===== src/rtl/dataflow_ctrl_pkg.sv =====
// Shared types and helpers for the dataflow region start/ready/done sequencer.
// Imported by the sequencer top and its watchdog.
package dataflow_ctrl_pkg;

  typedef enum logic [1:0] {
    IDLE  = 2'd0,
    RUN   = 2'd1,
    STALL = 2'd2
  } state_t;

  localparam int WD_W_DEF        = 16;
  localparam int STALL_LIMIT_DEF = 1000;
  localparam int MAX_PROC        = 32;

  function automatic logic all_set(
    input logic [MAX_PROC-1:0] vec,
    input int                  n
  );
    logic r;
    r = 1'b1;
    for (int i = 0; i < MAX_PROC; i++) begin
      if (i < n) r = r & vec[i];
    end
    return r;
  endfunction

endpackage


===== src/rtl/dataflow_start_ctrl_watchdog.sv =====
// Stall watchdog: no-progress counter, trip compare and origin capture.
// The origin vector names processes started but never readied.
module dataflow_watchdog
  import dataflow_ctrl_pkg::*;
#(
  parameter int NUM_PROC    = 2,
  parameter int WD_W        = WD_W_DEF,
  parameter int STALL_LIMIT = STALL_LIMIT_DEF
) (
  input  logic                clock,
  input  logic                reset,
  input  logic                run,
  input  logic                hold,
  input  logic                clr,
  input  logic                stall_clr,
  input  logic                progress,
  input  logic [NUM_PROC-1:0] rdy_seen,
  input  logic [NUM_PROC-1:0] rdy_ev,
  output logic                trip,
  output logic                stall_flag,
  output logic [NUM_PROC-1:0] stall_origin
);

  localparam logic [WD_W-1:0] LIMIT  = WD_W'(STALL_LIMIT - 1);
  localparam logic [WD_W-1:0] WD_MAX = '1;

  logic [WD_W-1:0] wd_cnt;

  assign trip = run & ~progress & (wd_cnt == LIMIT);

  // No-progress counter: zero in IDLE, saturating while running.
  always_ff @(posedge clock or posedge reset) begin
    if (reset) begin
      wd_cnt <= '0;
    end else if (hold | clr) begin
      wd_cnt <= '0;
    end else if (run) begin
      if (progress)
        wd_cnt <= '0;
      else if (wd_cnt != WD_MAX)
        wd_cnt <= wd_cnt + 1'b1;
    end
  end

  // Sticky trip flag and snapshot of the unreadied processes.
  always_ff @(posedge clock or posedge reset) begin
    if (reset) begin
      stall_flag   <= 1'b0;
      stall_origin <= '0;
    end else if (trip) begin
      stall_flag   <= 1'b1;
      stall_origin <= ~rdy_seen & ~rdy_ev;
    end else if (stall_clr) begin
      stall_flag   <= 1'b0;
      stall_origin <= '0;
    end
  end

endmodule


===== src/rtl/dataflow_start_ctrl.sv =====
// Start/ready/done sequencer for a task-level dataflow region.
// Fans ap_start out per process and joins ready/done back.
module dataflow_start_ctrl
  import dataflow_ctrl_pkg::*;
#(
  parameter int NUM_PROC    = 2,
  parameter int WD_W        = WD_W_DEF,
  parameter int STALL_LIMIT = STALL_LIMIT_DEF
) (
  input  logic                clock,
  input  logic                reset,
  input  logic                ap_start,
  output logic                ap_ready,
  output logic                ap_done,
  output logic                ap_idle,
  output logic [NUM_PROC-1:0] proc_start,
  input  logic [NUM_PROC-1:0] proc_ready,
  input  logic [NUM_PROC-1:0] proc_done,
  input  logic [NUM_PROC-1:0] proc_idle,
  output logic [NUM_PROC-1:0] proc_ready_seen,
  input  logic                stall_clr,
  output logic                stall_flag,
  output logic [NUM_PROC-1:0] stall_origin
);

  state_t              state;
  state_t              state_nxt;
  logic [NUM_PROC-1:0] rdy_seen;
  logic [NUM_PROC-1:0] done_seen;
  logic [NUM_PROC-1:0] rdy_ev;
  logic                progress;
  logic                trip;
  logic                st_clr;

  assign proc_start = {NUM_PROC{ap_start & ~stall_flag}} & ~rdy_seen;
  assign rdy_ev     = proc_start & proc_ready;

  assign ap_ready = ~reset & ap_start
                  & all_set(MAX_PROC'(rdy_seen | rdy_ev), NUM_PROC);
  assign ap_done  = ~reset
                  & all_set(MAX_PROC'(done_seen | proc_done), NUM_PROC);
  assign ap_idle  = all_set(MAX_PROC'(proc_idle), NUM_PROC);

  assign proc_ready_seen = rdy_seen;

  assign progress = (|rdy_ev) | (|proc_done) | (ap_idle & ~ap_start);
  assign st_clr   = stall_clr & (state == STALL);

  // Ready/done join bits; a clear wins over a same-cycle set.
  always_ff @(posedge clock or posedge reset) begin
    if (reset) begin
      rdy_seen  <= '0;
      done_seen <= '0;
    end else begin
      if (ap_ready | st_clr)
        rdy_seen <= '0;
      else
        rdy_seen <= rdy_seen | rdy_ev;
      if (ap_done | st_clr)
        done_seen <= '0;
      else
        done_seen <= done_seen | proc_done;
    end
  end

  // Sequencer state register.
  always_ff @(posedge clock or posedge reset) begin
    if (reset) state <= IDLE;
    else       state <= state_nxt;
  end

  // Next-state: run on start, leave on a clean done or a stall.
  always_comb begin
    state_nxt = state;
    unique case (state)
      IDLE: begin
        if (ap_start) state_nxt = RUN;
      end
      RUN: begin
        if (trip)
          state_nxt = STALL;
        else if (ap_done & ~ap_start & ~(|rdy_seen))
          state_nxt = IDLE;
      end
      STALL: begin
        if (stall_clr) state_nxt = IDLE;
      end
      default: state_nxt = IDLE;
    endcase
  end

  dataflow_watchdog #(
    .NUM_PROC    (NUM_PROC),
    .WD_W        (WD_W),
    .STALL_LIMIT (STALL_LIMIT)
  ) u_wd (
    .clock        (clock),
    .reset        (reset),
    .run          (state == RUN),
    .hold         (state == IDLE),
    .clr          (st_clr),
    .stall_clr    (stall_clr),
    .progress     (progress),
    .rdy_seen     (rdy_seen),
    .rdy_ev       (rdy_ev),
    .trip         (trip),
    .stall_flag   (stall_flag),
    .stall_origin (stall_origin)
  );

endmodule


===== config.mk =====
export PLATFORM = asap7
export DESIGN_NAME = dataflow_start_ctrl
export DESIGN_NICKNAME = d
export VERILOG_FILES = /design/src/rtl/dataflow_ctrl_pkg.sv /design/src/rtl/dataflow_start_ctrl_watchdog.sv /design/src/rtl/dataflow_start_ctrl.sv
export SDC_FILE = /design/constraint.sdc
export NUM_CORES = 1
export LEC_CHECK = 0
export BUFFER_PORTS_ARGS = -buffer_cell BUFx2_ASAP7_75t_R
export CORE_ASPECT_RATIO = 1.25
export CORE_MARGIN = 1.5
export CORE_UTILIZATION = 40
export CORNER = TC
export CTS_CLUSTER_SIZE = 40
export DETAILED_ROUTE_END_ITERATION = 10
export PLACE_DENSITY_LB_ADDON = 0.15
export SYNTH_ARGS = -nofsm -noshare
export SYNTH_HDL_FRONTEND = slang
export SYNTH_SLANG_ARGS = --single-unit

===== constraint.sdc =====
# times in ps, capacitances in fF
create_clock -name clock -period 800 [get_ports clock]
set_input_delay 40 -clock clock [delete_from_list [all_inputs] [get_ports clock]]
set_output_delay 40 -clock clock [all_outputs]
set_load 0.5 [all_outputs]

# Word level (Yosys, flattened, before mapping)
# Index checks and enable logic that the tools add are counted.
[word_totals]
ff_bits = 25
in_bits = 10
out_inout_bits = 10
word_cells = 69
[classes]
n_addsub = 1
eq_ne = 7
muxes = 14
bitwise = 32
n_reduce_logical = 9
[ops]
columns = ["op", "n"]
rows = [
  ["$mux 16", 4],
  ["$add 16x1->16 const B", 1],
  ["$eq 16x10->1 const B", 1],
  ["$ne 16x16->1 const B", 1],
  ["$mux 2", 7],
  ["$and 1x1->1", 13],
  ["$or 2x2->2", 4],
  ["$and 2x2->2", 3],
  ["$pmux 2 s3", 1],
  ["$reduce_or 2->1", 3],
  ["$not 1->1", 5],
  ["$or 1x1->1", 5],
  ["$ne 2x2->1 const B", 2],
  ["$not 2->2", 2],
  ["$reduce_bool 2->1", 2],
  ["$ne 3x3->1 const B", 1],
  ["$reduce_and 3->1", 1],
  ["$reduce_bool 3->1", 1],
  ["$eq 2x1->1 const B", 1],
  ["$eq 2x2->1 const B", 1],
  ["$logic_not 2->1", 1],
  ["$mux 1", 2],
  ["$reduce_and 2->1", 1],
]

# Longest topological paths before layout
# Gate-level depths: netlist (run 1).
[depth]
depth_word = 12
ltp_mapped = 7
ltp_nobuf = 5

# By module
# A second synthesis (run 1) with hierarchy kept.
[hier_totals]
hier_cells = 183
area_unflattened_um2 = 23.474
[by_module_without_submodules]
columns = ["module", "n_inst", "cells_per_inst", "area_per_inst_um2", "seq_area_each_um2"]
rows = [
  ["dataflow_watchdog", 1, 134, 17.744, 7.203],
  ["dataflow_start_ctrl", 1, 49, 5.730, 2.274],
]

# Least setup slack after synthesis (run 1)
# Ideal clock, no wire load.
[synth_path]
path_type = "reg2reg"
start = "register u_wd.wd_cnt[2]"
end = "register u_wd.wd_cnt[12]"
setup_ps = 28.1
t_arrival_ps = 249.2
required_time_ps = 771.9
path_slack_ps = 522.7
stages_incl_launch_ff = 6
path_buffers = 0
synth_period_minus_slack_ps = 277.3
cell_sequence = "DFFASRHQNx1 -> OR4x2 -> OR2x2 -> OR4x1 -> OR3x1 -> OAI22x1"
[synth_via]
elab_chain_cells = 5
elab_cells_between_ends = 8
classes_between = "1 x add/sub; 1 x eq/ne; 4 x mux; 2 x reduce/logical"
[synth_lines]
columns = ["element", "line_no", "rtl"]
rows = [
  ["from (decl)", "dataflow_start_ctrl_watchdog.sv:27", "logic [WD_W-1:0] wd_cnt;"],
  ["from (signal assigned)", "dataflow_start_ctrl_watchdog.sv:41", "wd_cnt <= wd_cnt + 1'b1;"],
  ["$add 16x1->16", "dataflow_start_ctrl_watchdog.sv:41", ""],
  ["$mux 16", "dataflow_start_ctrl_watchdog.sv:40", "else if (wd_cnt != WD_MAX)"],
  ["$mux 16", "dataflow_start_ctrl_watchdog.sv:38", "if (progress)"],
  ["$mux 16", "dataflow_start_ctrl_watchdog.sv:37", "end else if (run) begin"],
  ["$mux 16", "dataflow_start_ctrl_watchdog.sv:35", "end else if (hold | clr) begin"],
]
# Several ways; a longest one is shown, not always the timed one. The select of a mux whose other input is x is not followed.
# A chain may end at the register's enable or synchronous reset.

# Worst setup path in the final report (run 1)
[layout_path]
start = "register u_wd.stall_flag"
end = "output port ap_ready"
[layout_via]
elab_chain_cells = 7
[layout_lines]
columns = ["element", "line_no", "rtl"]
rows = [
  ["from (decl)", "dataflow_start_ctrl_watchdog.sv:20", "output logic stall_flag,"],
  ["from (signal assigned)", "dataflow_start_ctrl_watchdog.sv:48", "stall_flag <= 1'b0;"],
  ["from (signal assigned)", "dataflow_start_ctrl_watchdog.sv:51", "stall_flag <= 1'b1;"],
  ["from (signal assigned)", "dataflow_start_ctrl_watchdog.sv:54", "stall_flag <= 1'b0;"],
  ["$not 1->1", "dataflow_start_ctrl.sv:35", "assign proc_start = {NUM_PROC{ap_start & ~stall_flag}} & ~rdy_seen;"],
  ["$and 1x1->1", "dataflow_start_ctrl.sv:35", ""],
  ["$and 2x2->2", "dataflow_start_ctrl.sv:35", ""],
  ["$and 2x2->2", "dataflow_start_ctrl.sv:36", "assign rdy_ev = proc_start & proc_ready;"],
  ["$or 2x2->2", "dataflow_start_ctrl.sv:39", "& all_set(MAX_PROC'(rdy_seen | rdy_ev), NUM_PROC);"],
  ["$and 1x1->1", "dataflow_ctrl_pkg.sv:22", "if (i < n) r = r & vec[i];"],
  ["$and 1x1->1", "dataflow_start_ctrl.sv:39", ""],
  ["to (decl)", "dataflow_start_ctrl.sv:13", "output logic ap_ready,"],
]
# No other way between the ends.

==> impl_metrics.yaml, run 1 <==
worst_setup_path:
  required_ps: 760
  worstPathMaxFanout: 5
  critical_path.startpoint: "u_wd.stall_flag$_DFFE_PP0P_"
  crit_family: "simple AND/OR/NAND/NOR gates"
  endpoint: "ap_ready"
  rr_worst_depth: 5
  critPathKind: "reg2out"
  crit_slowest_cell: "DFFASRHQNx1"
  r2r-end: "u_wd.wd_cnt[12]$_DFFE_PP0P_"
  cp_common_cell: "AND4x1"
  startpoint_type: "register"
  rrSetupSlack_ps: 501
  crit_arrival_ps: 260
  crit_buf_inv: 1
  worstSetupEndpointType: "output port"
  crit_path_max_incr_delay_ps: 80
  worstReg2RegStart: "u_wd.wd_cnt[2]$_DFFE_PP0P_"
  path_depth: 4
  path_cells: "AND4x1 -> OR2x2 -> AND4x1 -> BUFx2"
synth:
  synthFlopType: "DFFASRHQNx1"
  synth_cells: 176
  synth_compound_area_frac: 0.195
  synth_comb_area_leader: "simple AND/OR/NAND/NOR gates"
  syn_area_per_cell_um2: 0.133
  synthSimpleGateAreaFrac: 0.321
  synth_top_cells_by_area: "DFFASRHQNx1 41%, AO21x1 7.5%, INVx1 5.4%, AND4x1 4.8%, OR3x1 4.5%"
  yosys.area.top_type: "DFFASRHQNx1"
  netlist_area_um2: 23.4
  synth_seq_area_share: 0.405
  yosys_warnings: 1
  synth_xor_area_frac: 0.00748
  synthAdderAreaFrac: 0
  yosys_register_bits: 25
  yosysTopAreaCellShare: 0.405
  synth.distinct_cells: 34
  synthArstFlopShare: 1.00
detailed_routing:
  first_iter_violations: 65
  via_per_inst: 6.12
  drt_first_pass_iters: 2
  post_drt_wl_per_cell_um: 1.61
  dr_total_vias: 1725
  drc: 0
  route.antenna.remaining_nets: 0
  routed_wl_um: 455
grt:
  grt_pass1_wl_um: 747
  grt_max_degree: 29
  grtUsageTotal: 0.0489
  first_global_vias: 1642
  overflow: 0
pwr:
  p_comb_frac: 0.357
  p_per_area_nw_per_um2: 2570
  p_leak_uw: 0.0185
  pwr-share-seq: 0.410
  power_uw: 71.0
  p_int_uw: 42.8
  p_sw_uw: 28.1
  switching_share: 0.396
  ir_worst_vdd_mv: 0.560
  clock_power_share: 0.233
floorplan:
  row_count: 31
  die_h_um: 11.5
  dieArea_um2: 114
  start_util: 0.411
  core-area_um2: 56.9
  die_w_um: 9.84
  io-pin-count: 20
cts:
  clkSlewWorstSetupHoldPaths_ps: 46
  cts_root_buf: "BUFx2"
  cts.sinks: 25
  cts_tree: "done"
  postCtsSetupBuffers: 0
  clk-insertion-delay-late_ps: 52
  cts.repair.resized: 0
  cts_made_buffers: 3
  cts_buffer_depth: 2
  hold_buffers: 0
  h-tree-depth: 1
job:
  maxCapViolations: 0
placed_design:
  placed_area_um2: 27.3
  dp_hpwl_um: 344
  port_buffers: 19
  place.gp.congestion: 0.518
timing:
  slew_headroom: 0.233
  tns_ps: 0
  slew_violations: 0
  timing.hold.ws_ps: 8.27
  fmax_ghz: 3.33
  setup-violations-final: 0
  worstMarginPinSlew_ps: 246
  clock_skew_ps: 5.35
  fin_crit_sh: 0.375
  period_needed_ps: 300
  rsz0062_at_grt: "false"
  hold_viol: 0
cells_and_area:
  most-common-layout-cells: "29 x INVx1, 25 x DFFASRHQNx1, 25 x TIEHIx1"
  num-fill-cells: 339
  area_growth_pct: 18.0
  nets: 231
  finalInstanceArea_um2: 27.6
  drive_gt1_frac: 0.214
  n_antenna_cell: 0
  layout_commonest_cell: "INVx1"
status:
  status: "finished, final reports clean"
min_path:
  worstHoldPathType: "in2reg"
power groups by stage:
stage	clock network [uW]	registers, uW	logic (uW)
floorplan	0	29.4	19.7
global placement	0	30.0	25.4
detailed placement	0	30.0	25.4
CTS	17.2	29.1	25.5
global route	18.1	29.3	27.0
finish	16.5	29.1	25.4
logic make-up (layout without fill, tap and decap cells):
family / Yosys count / in the layout
buffers and inverters: 32 / 52
xor gates and xnor gates: 1 / 1
other: 1 / 25
and+or+nand+nor: 74 / 74
DFF: 25 / 25
AOI/OAI and AO/OA: 43 / 43
layer usage:
| layer | up-vias | wire length (um) | track usage |
|---|---|---|---|
| M7 | - | 0 | 0 |
| M6 | 0 | 0 | 0 |
| M5 | 0 | 16 | 0.0159 |
| M4 | 12 | 25 | 0.0102 |
| M3 | 75 | 223 | 0.101 |
| M2 | 956 | 190 | 0.110 |
| M1 | 682 | - | - |
state kept, by name (all words and copies together) (netlist names):
name,count
done_seen,2
proc_ready_seen,2
state,2
u_wd.stall_flag,1
u_wd.stall_origin,2
u_wd.wd_cnt,16
worst register-to-register path: cells and delay by family, from the launching register on:
kind | cells | stage delay [ps]
compound gates | 1 | 15
flops | 1 | 85
simple gates | 4 | 179
synthesized netlist by cell type (2+ instances only):
library cell and n:
NOR3x1 2, OR2x2 5, AND3x1 9, NAND3x1 4, AOI21x1 4, AO21x1 20, OR4x1 6, DFFASRHQNx1 25
OA21x2 6, NAND2x1 5, AND4x1 11, OR3x1 12, AO32x1 2, NOR2x1 8, AND2x2 7, INVx1 29
OAI22x1 2, OAI21x1 3
how the worst min path moves through the flow:
stage | from | to | cells past startpoint
global placement | u_wd.wd_cnt[9]$_DFFE_PP0P_ | u_wd.wd_cnt[9]$_DFFE_PP0P_ | 1
global route | proc_done[1] | done_seen[1]$_DFF_PP0_ | 2
CTS | proc_done[0] | done_seen[0]$_DFF_PP0_ | 2
floorplan | proc_done[0] | done_seen[0]$_DFF_PP0_ | 1
finish | proc_done[0] | done_seen[0]$_DFF_PP0_ | 2
detailed placement | u_wd.wd_cnt[9]$_DFFE_PP0P_ | u_wd.wd_cnt[9]$_DFFE_PP0P_ | 1
through the flow:
step	cells	worst slack (ps)	util
5_1_grt	282	489	0.484
6_report	282	500	0.484
2_1_floorplan	200	523	-
3_5_place_dp	278	510	0.479
4_1_cts	282	497	0.484
3_3_place_gp	278	510	0.479
final cells by class:
class | count | area [um2] | share of cell area
clock buffers | 3 | 0.219 | 0.00793
flip-flops and latches | 25 | 9.48 | 0.344
clock inverters | 1 | 0.0875 | 0.00317
multi-input cells | 118 | 12.2 | 0.444
tie cells | 25 | 1.09 | 0.0396
well taps | 62 | 1.81 | 0.0655
inverters | 29 | 1.27 | 0.0460
repair buffers | 19 | 1.39 | 0.0502
(Power assumes the default switching activity.)
==> inputs of run 2 (changes only) <==
==> constraint.sdc (replaced) <==
# times in ps, capacitances in fF
create_clock -name clock -period 260 [get_ports clock]
set_input_delay 13 -clock clock [delete_from_list [all_inputs] [get_ports clock]]
set_output_delay 13 -clock clock [all_outputs]
set_load 0.5 [all_outputs]
==> run 2 against run 1 <==
Against the previous run:
- via count rose by 13%
- sequential share of layout area fell by 5.1 points
- final cell count rose by 18%
- final area rose by 18%
- the run now ends with negative setup slack unresolved
- largest power group is now combinational cells
- wire length rose by 12%
- critical path depth rose by 2
- setup slack got worse by 510 ps
- global-route usage rose by 0.66 points
- non-clock buffer count rose by 51
- critical path type is now reg2reg
- register-to-register slack got worse by 510 ps
- worst hold slack got worse by 8.0 ps
- flip-flop and latch count did not move
==> impl_metrics.yaml, run 2 (synthesis results as in run 1) <==
placed_design:
  place.gp.congestion: 0.524
  pre_cts_ws_ps: -10.6
  dp_hpwl_um: 391
  port_buffers: 19
  placed_area_um2: 30.3
  dp.cells: 311
cells_and_area:
  multi_input_area_um2: 12.6
  finalInstanceArea_um2: 32.4
  largest-register: "u_wd.wd_cnt"
  ff_latch_area_um2: 9.48
  layout_commonest_cell: "BUFx3"
  num-fill-cells: 338
  largest_register_ffs: 16
  area_growth_pct: 38.7
  finalNonFillerCells: 333
  drive_gt1_frac: 0.387
  nets: 282
  most-common-layout-cells: "40 x BUFx3, 31 x BUFx2, 29 x INVx1"
  final_util: 0.570
  n_antenna_cell: 0
timing:
  hold_viol: 0
  setup-violations-final: 6
  clock_skew_ps: 5.32
  fin_ws_ps: -7.42
  fin_crit_sh: 1.03
  fmax_ghz: 3.74
  rsz0062_at_grt: "true"
  worstMarginPinSlew_ps: 122
  slew_headroom: 0.618
  slew_violations: 0
  timing.hold.ws_ps: 0.301
  period_needed_ps: 267
cts:
  clkSlewWorstSetupHoldPaths_ps: 43
  cts.sinks: 25
  h-tree-depth: 1
  clk-insertion-delay-late_ps: 50
  cts_root_buf: "BUFx2"
  cts_buffer_depth: 2
  cts_made_buffers: 3
  cts_tree: "done"
min_path:
  worstHoldPathType: "in2async"
detailed_routing:
  dr_total_vias: 1953
  via_per_inst: 5.86
  wl_m4_um: 26
  dr_wl_m3_um: 274
  post_drt_wl_per_cell_um: 1.53
  drc: 0
  routed_wl_um: 508
  m2_length_um: 192
  drt_first_pass_iters: 2
  route.antenna.remaining_nets: 0
  first_iter_violations: 39
pwr:
  ir_worst_vdd_mv: 1.90
  p_leak_uw: 0.0284
  p_per_area_nw_per_um2: 7190
status:
  failed_checks: "negative setup slack"
  status: "finished, violations left"
grt:
  overflow: 0
  grt_pass1_wl_um: 839
  grtUsageTotal: 0.0555
  first_global_vias: 1857
  grt_max_degree: 17
worst_setup_path:
  worstPathMaxFanout: 4
  required_ps: 310
  worstReg2RegStart: "u_wd.wd_cnt[5]$_DFFE_PP0P_"
  rrSetupSlack_ps: -7
  r2r-end: "u_wd.wd_cnt[11]$_DFFE_PP0P_"
  crit_slowest_cell: "DFFASRHQNx1"
  crit_path_max_incr_delay_ps: 72
  rr_worst_depth: 6
  startpoint_type: "register"
  path_cells: "OR4x2 -> OR2x2 -> OR4x1 -> BUFx3 -> AO21x1 -> AO22x2"
  worstSetupEndpointType: "register"
  critPathKind: "reg2reg"
  crit_arrival_ps: 318
floorplan:
  start_util: 0.411
  die_h_um: 11.5
  die_w_um: 9.84
  core-area_um2: 56.9
  io-pin-count: 20
  row_count: 31
  dieArea_um2: 114
job:
  maxCapViolations: 0
==> run 2: changes by cell type in the layout (fill, tap and decap cells not counted), moves of 2 or more <==
cell    change
AND4x2      +2
AND4x1      -2
BUFx2       +9
AND3x1      -3
BUFx6f      +3
BUFx3      +40
AND3x4      +2
==> run 2: through the flow <==
step	setup TNS, ps	total power (uW)
floorplan	-29.5	151
global placement	-35.1	184
detailed placement	-42.2	184
CTS	-26.0	234
global route	-103	245
finish	-27.3	233
==> run 2: timing repair <==
item | 4_1_cts | 5_1_grt
setup buffers | 3 | 6
pin swaps | 3 | 18
resized for setup | 2 | 7
hold buffers | 8 | 1
setup endpoints to repair | 16 | 13
endpoints found under the hold margin | 17 | 1
==> run 2: worst max path at each step <==
| stage | start | endpoint | slack, ps | cells past startpoint |
|---|---|---|---|---|
| 2_1_floorplan | u_wd.wd_cnt[2]$_DFFE_PP0P_ | u_wd.wd_cnt[12]$_DFFE_PP0P_ | -17 | 5 |
| 5_1_grt | u_wd.wd_cnt[5]$_DFFE_PP0P_ | u_wd.wd_cnt[11]$_DFFE_PP0P_ | -14 | 6 |
| 6_report | u_wd.wd_cnt[5]$_DFFE_PP0P_ | u_wd.wd_cnt[11]$_DFFE_PP0P_ | -7 | 6 |
| 3_3_place_gp | u_wd.wd_cnt[7]$_DFFE_PP0P_ | u_wd.wd_cnt[12]$_DFFE_PP0P_ | -9 | 5 |
| 3_5_place_dp | u_wd.wd_cnt[8]$_DFFE_PP0P_ | u_wd.wd_cnt[12]$_DFFE_PP0P_ | -11 | 5 |
| 4_1_cts | u_wd.wd_cnt[5]$_DFFE_PP0P_ | u_wd.wd_cnt[12]$_DFFE_PP0P_ | -9 | 5 |
==> run 2: power breakdown <==
group          switching, uW  internal [uW]
Sequential              4.42           80.9
Combinational           48.2           50.1
Clock                   33.8           15.8
==> run 2: layout make-up <==
| cell class | count | area share |
|---|---|---|
| Sequential cell | 25 | 0.292 |
| Timing Repair Buffer | 70 | 0.182 |
| Multi-Input combinational cell | 118 | 0.388 |
| Tap cell | 62 | 0.0557 |
| Inverter | 29 | 0.0391 |
| Clock buffer | 4 | 0.00899 |
| Tie cell | 25 | 0.0337 |
==> run 2: critical path: cells and delay by family (launching register included) <==
| kind | cells | cell delay (ps) |
|---|---|---|
| flip-flops | 1 | 72 |
| buffers and inverters | 1 | 23 |
| AND/OR/NAND/NOR | 3 | 126 |
| AO/OA/AOI/OAI | 2 | 46 |
==> run 2: per-layer routing <==
layer | global-route usage | vias to the layer above | part of all wire
M1 | - | 784 | -
M2 | 0.114 | 1088 | 0.38
M3 | 0.127 | 66 | 0.54
M4 | 0.0109 | 15 | 0.051
M5 | 0.0145 | 0 | 0.028
M6 | 0 | 0 | 0
M7 | 0 | - | 0
==> inputs of run 3 (changes only) <==
==> constraint.sdc (replaced) <==
# times in ps, capacitances in fF
create_clock -name clock -period 260 [get_ports clock]
set_input_delay 39 -clock clock [delete_from_list [all_inputs] [get_ports clock]]
set_output_delay 39 -clock clock [all_outputs]
set_load 0.5 [all_outputs]
==> run 3 against run 2 <==
Against the previous run:
- the flow still finishes with violations (negative setup slack)
- critical path type unchanged
- sequential share of layout area decreased by 0.32 points
- setup slack got worse by 5.0 ps
- largest cell class unchanged
- largest power group unchanged
- sequential power about the same
- first-iteration DRC count decreased by 7.7%
==> impl_metrics.yaml, run 3 (synthesis results as in run 1) <==
placed_design:
  placed_area_um2: 30.3
  dp_hpwl_um: 397
  dp.cells: 312
  port_buffers: 19
  pre_cts_ws_ps: -11.1
  place.gp.congestion: 0.532
worst_setup_path:
  worstPathMaxFanout: 6
  worstSetupEndpointType: "register"
  crit_family: "simple AND/OR/NAND/NOR gates"
  startpoint_type: "register"
  path_cells: "AND4x1 -> BUFx3 -> OR3x1 -> OR3x2 -> OA211x2 -> NOR2x1"
  required_ps: 295
  crit_slowest_cell: "DFFASRHQNx1"
  crit_arrival_ps: 308
  crit_path_max_incr_delay_ps: 74
  critPathKind: "reg2reg"
  crit_buf_inv: 1
cells_and_area:
  largest_register_ffs: 16
  n_antenna_cell: 0
  area_growth_pct: 40.3
  final_util: 0.576
  multi_input_area_um2: 12.7
  ff_latch_area_um2: 9.48
  largest-register: "u_wd.wd_cnt"
  most-common-layout-cells: "48 x BUFx3, 28 x INVx1, 25 x DFFASRHQNx1, 25 x TIEHIx1, 22 x BUFx2"
  num-fill-cells: 333
  finalInstanceArea_um2: 32.8
  finalNonFillerCells: 333
  nets: 282
  layout_commonest_cell: "BUFx3"
  drive_gt1_frac: 0.387
status:
  status: "finished, violations left"
  failed_checks: "negative setup slack"
timing:
  clock_skew_ps: 5.75
  fin_ws_ps: -12.4
  rsz0062_at_grt: "true"
  worstMarginPinSlew_ps: 60.6
  slew_headroom: 0.810
  period_needed_ps: 272
  slew_violations: 0
  fin_crit_sh: 1.05
  fmax_ghz: 3.67
  hold_viol: 0
  setup-violations-final: 9
pwr:
  ir_worst_vdd_mv: 2.77
  power_uw: 266
  p_per_area_nw_per_um2: 8100
  p_leak_uw: 0.0290
floorplan:
  die_h_um: 11.5
  dieArea_um2: 114
  io-pin-count: 20
  row_count: 31
  die_w_um: 9.84
  core-area_um2: 56.9
  start_util: 0.411
detailed_routing:
  dr_total_vias: 1954
  drt_first_pass_iters: 2
  route.antenna.remaining_nets: 0
  routed_wl_um: 510
  first_iter_violations: 36
  via_per_inst: 5.87
  post_drt_wl_per_cell_um: 1.53
  drc: 0
grt:
  grt_max_degree: 16
  grtUsageTotal: 0.0552
  overflow: 0
  first_global_vias: 1841
  grt_pass1_wl_um: 841
cts:
  h-tree-depth: 1
  cts_buffer_depth: 2
  cts_tree: "done"
  cts_made_buffers: 3
  cts.sinks: 25
  cts_root_buf: "BUFx2"
  clkSlewWorstSetupHoldPaths_ps: 42
  clk-insertion-delay-late_ps: 51
job:
  maxCapViolations: 0
min_path:
  worstHoldPathType: "in2async"
run 3: changes by cell type in the layout (fill, tap and decap cells not counted), moves of 2 or more:
cell    before  now
BUFx3       40   48
BUFx2       31   22
AND4x1       9   11
AND4x2       2    0
run 3: cell type report:
| class | count | area share |
|---|---|---|
| flip-flops and latches | 25 | 0.289 |
| inverters | 29 | 0.0391 |
| repair buffers | 70 | 0.184 |
| multi-input cells | 118 | 0.387 |
| clock buffers | 4 | 0.0129 |
| well taps | 62 | 0.0551 |
| tie cells | 25 | 0.0333 |
run 3: worst min-delay path: stages:
cell and delay, ps:
BUFx2 15, BUFx2 18, INVx1 22
run 3: routing by layer:
layer	GRT usage	routed length [um]	vias to the layer above
M7	0	0	-
M6	0	0	0
M5	0.0145	13	0
M4	0.0113	25	15
M3	0.124	280	80
M2	0.116	190	1077
M1	-	-	782
run 3: metrics by stage:
step                setup TNS [ps]  hold slack, ps
floorplan                    -29.5            49.5
global placement             -25.7            50.8
finish                       -88.4            7.25
CTS                          -57.0            5.37
detailed placement           -46.1            51.5
global route                  -159            5.74
run 3: path summary, 6_finish.rpt:
path                                                   from                           end  slack (ps)  cells after the start
worst max-delay path            u_wd.stall_flag$_DFFE_PP0P_    u_wd.wd_cnt[7]$_DFFE_PP0P_         -12                      6
worst min-delay path                                  reset  proc_ready_seen[0]$_DFF_PP0_           7                      3
worst max register to register  u_wd.stall_flag$_DFFE_PP0P_    u_wd.wd_cnt[7]$_DFFE_PP0P_         -12                      6
worst min register to register       done_seen[1]$_DFF_PP0_        done_seen[1]$_DFF_PP0_          71                      2
max in group asynchronous                             reset    u_wd.wd_cnt[8]$_DFFE_PP0P_         187                      4
min in group clock                             proc_done[0]        done_seen[0]$_DFF_PP0_           9                      2
run 3: repair_timing:
| action | in CTS | in global routing |
|---|---|---|
| endpoints found under the setup margin | 15 | 19 |
| gates resized for setup | 6 | 5 |
| endpoints found under the hold margin | 2 | 0 |
| setup buffers | 8 | 8 |
| gates cloned | 0 | 0 |
| pin swaps | 16 | 19 |
| hold buffers | 1 | 0 |
run 3: where the power goes:
part	total, uW	leakage [uW]	switching, uW	internal, uW
Clock	63.5	0.000512	35.4	28.1
Combinational	117	0.0248	53.9	63.0
Sequential	85.3	0.00374	4.45	80.9
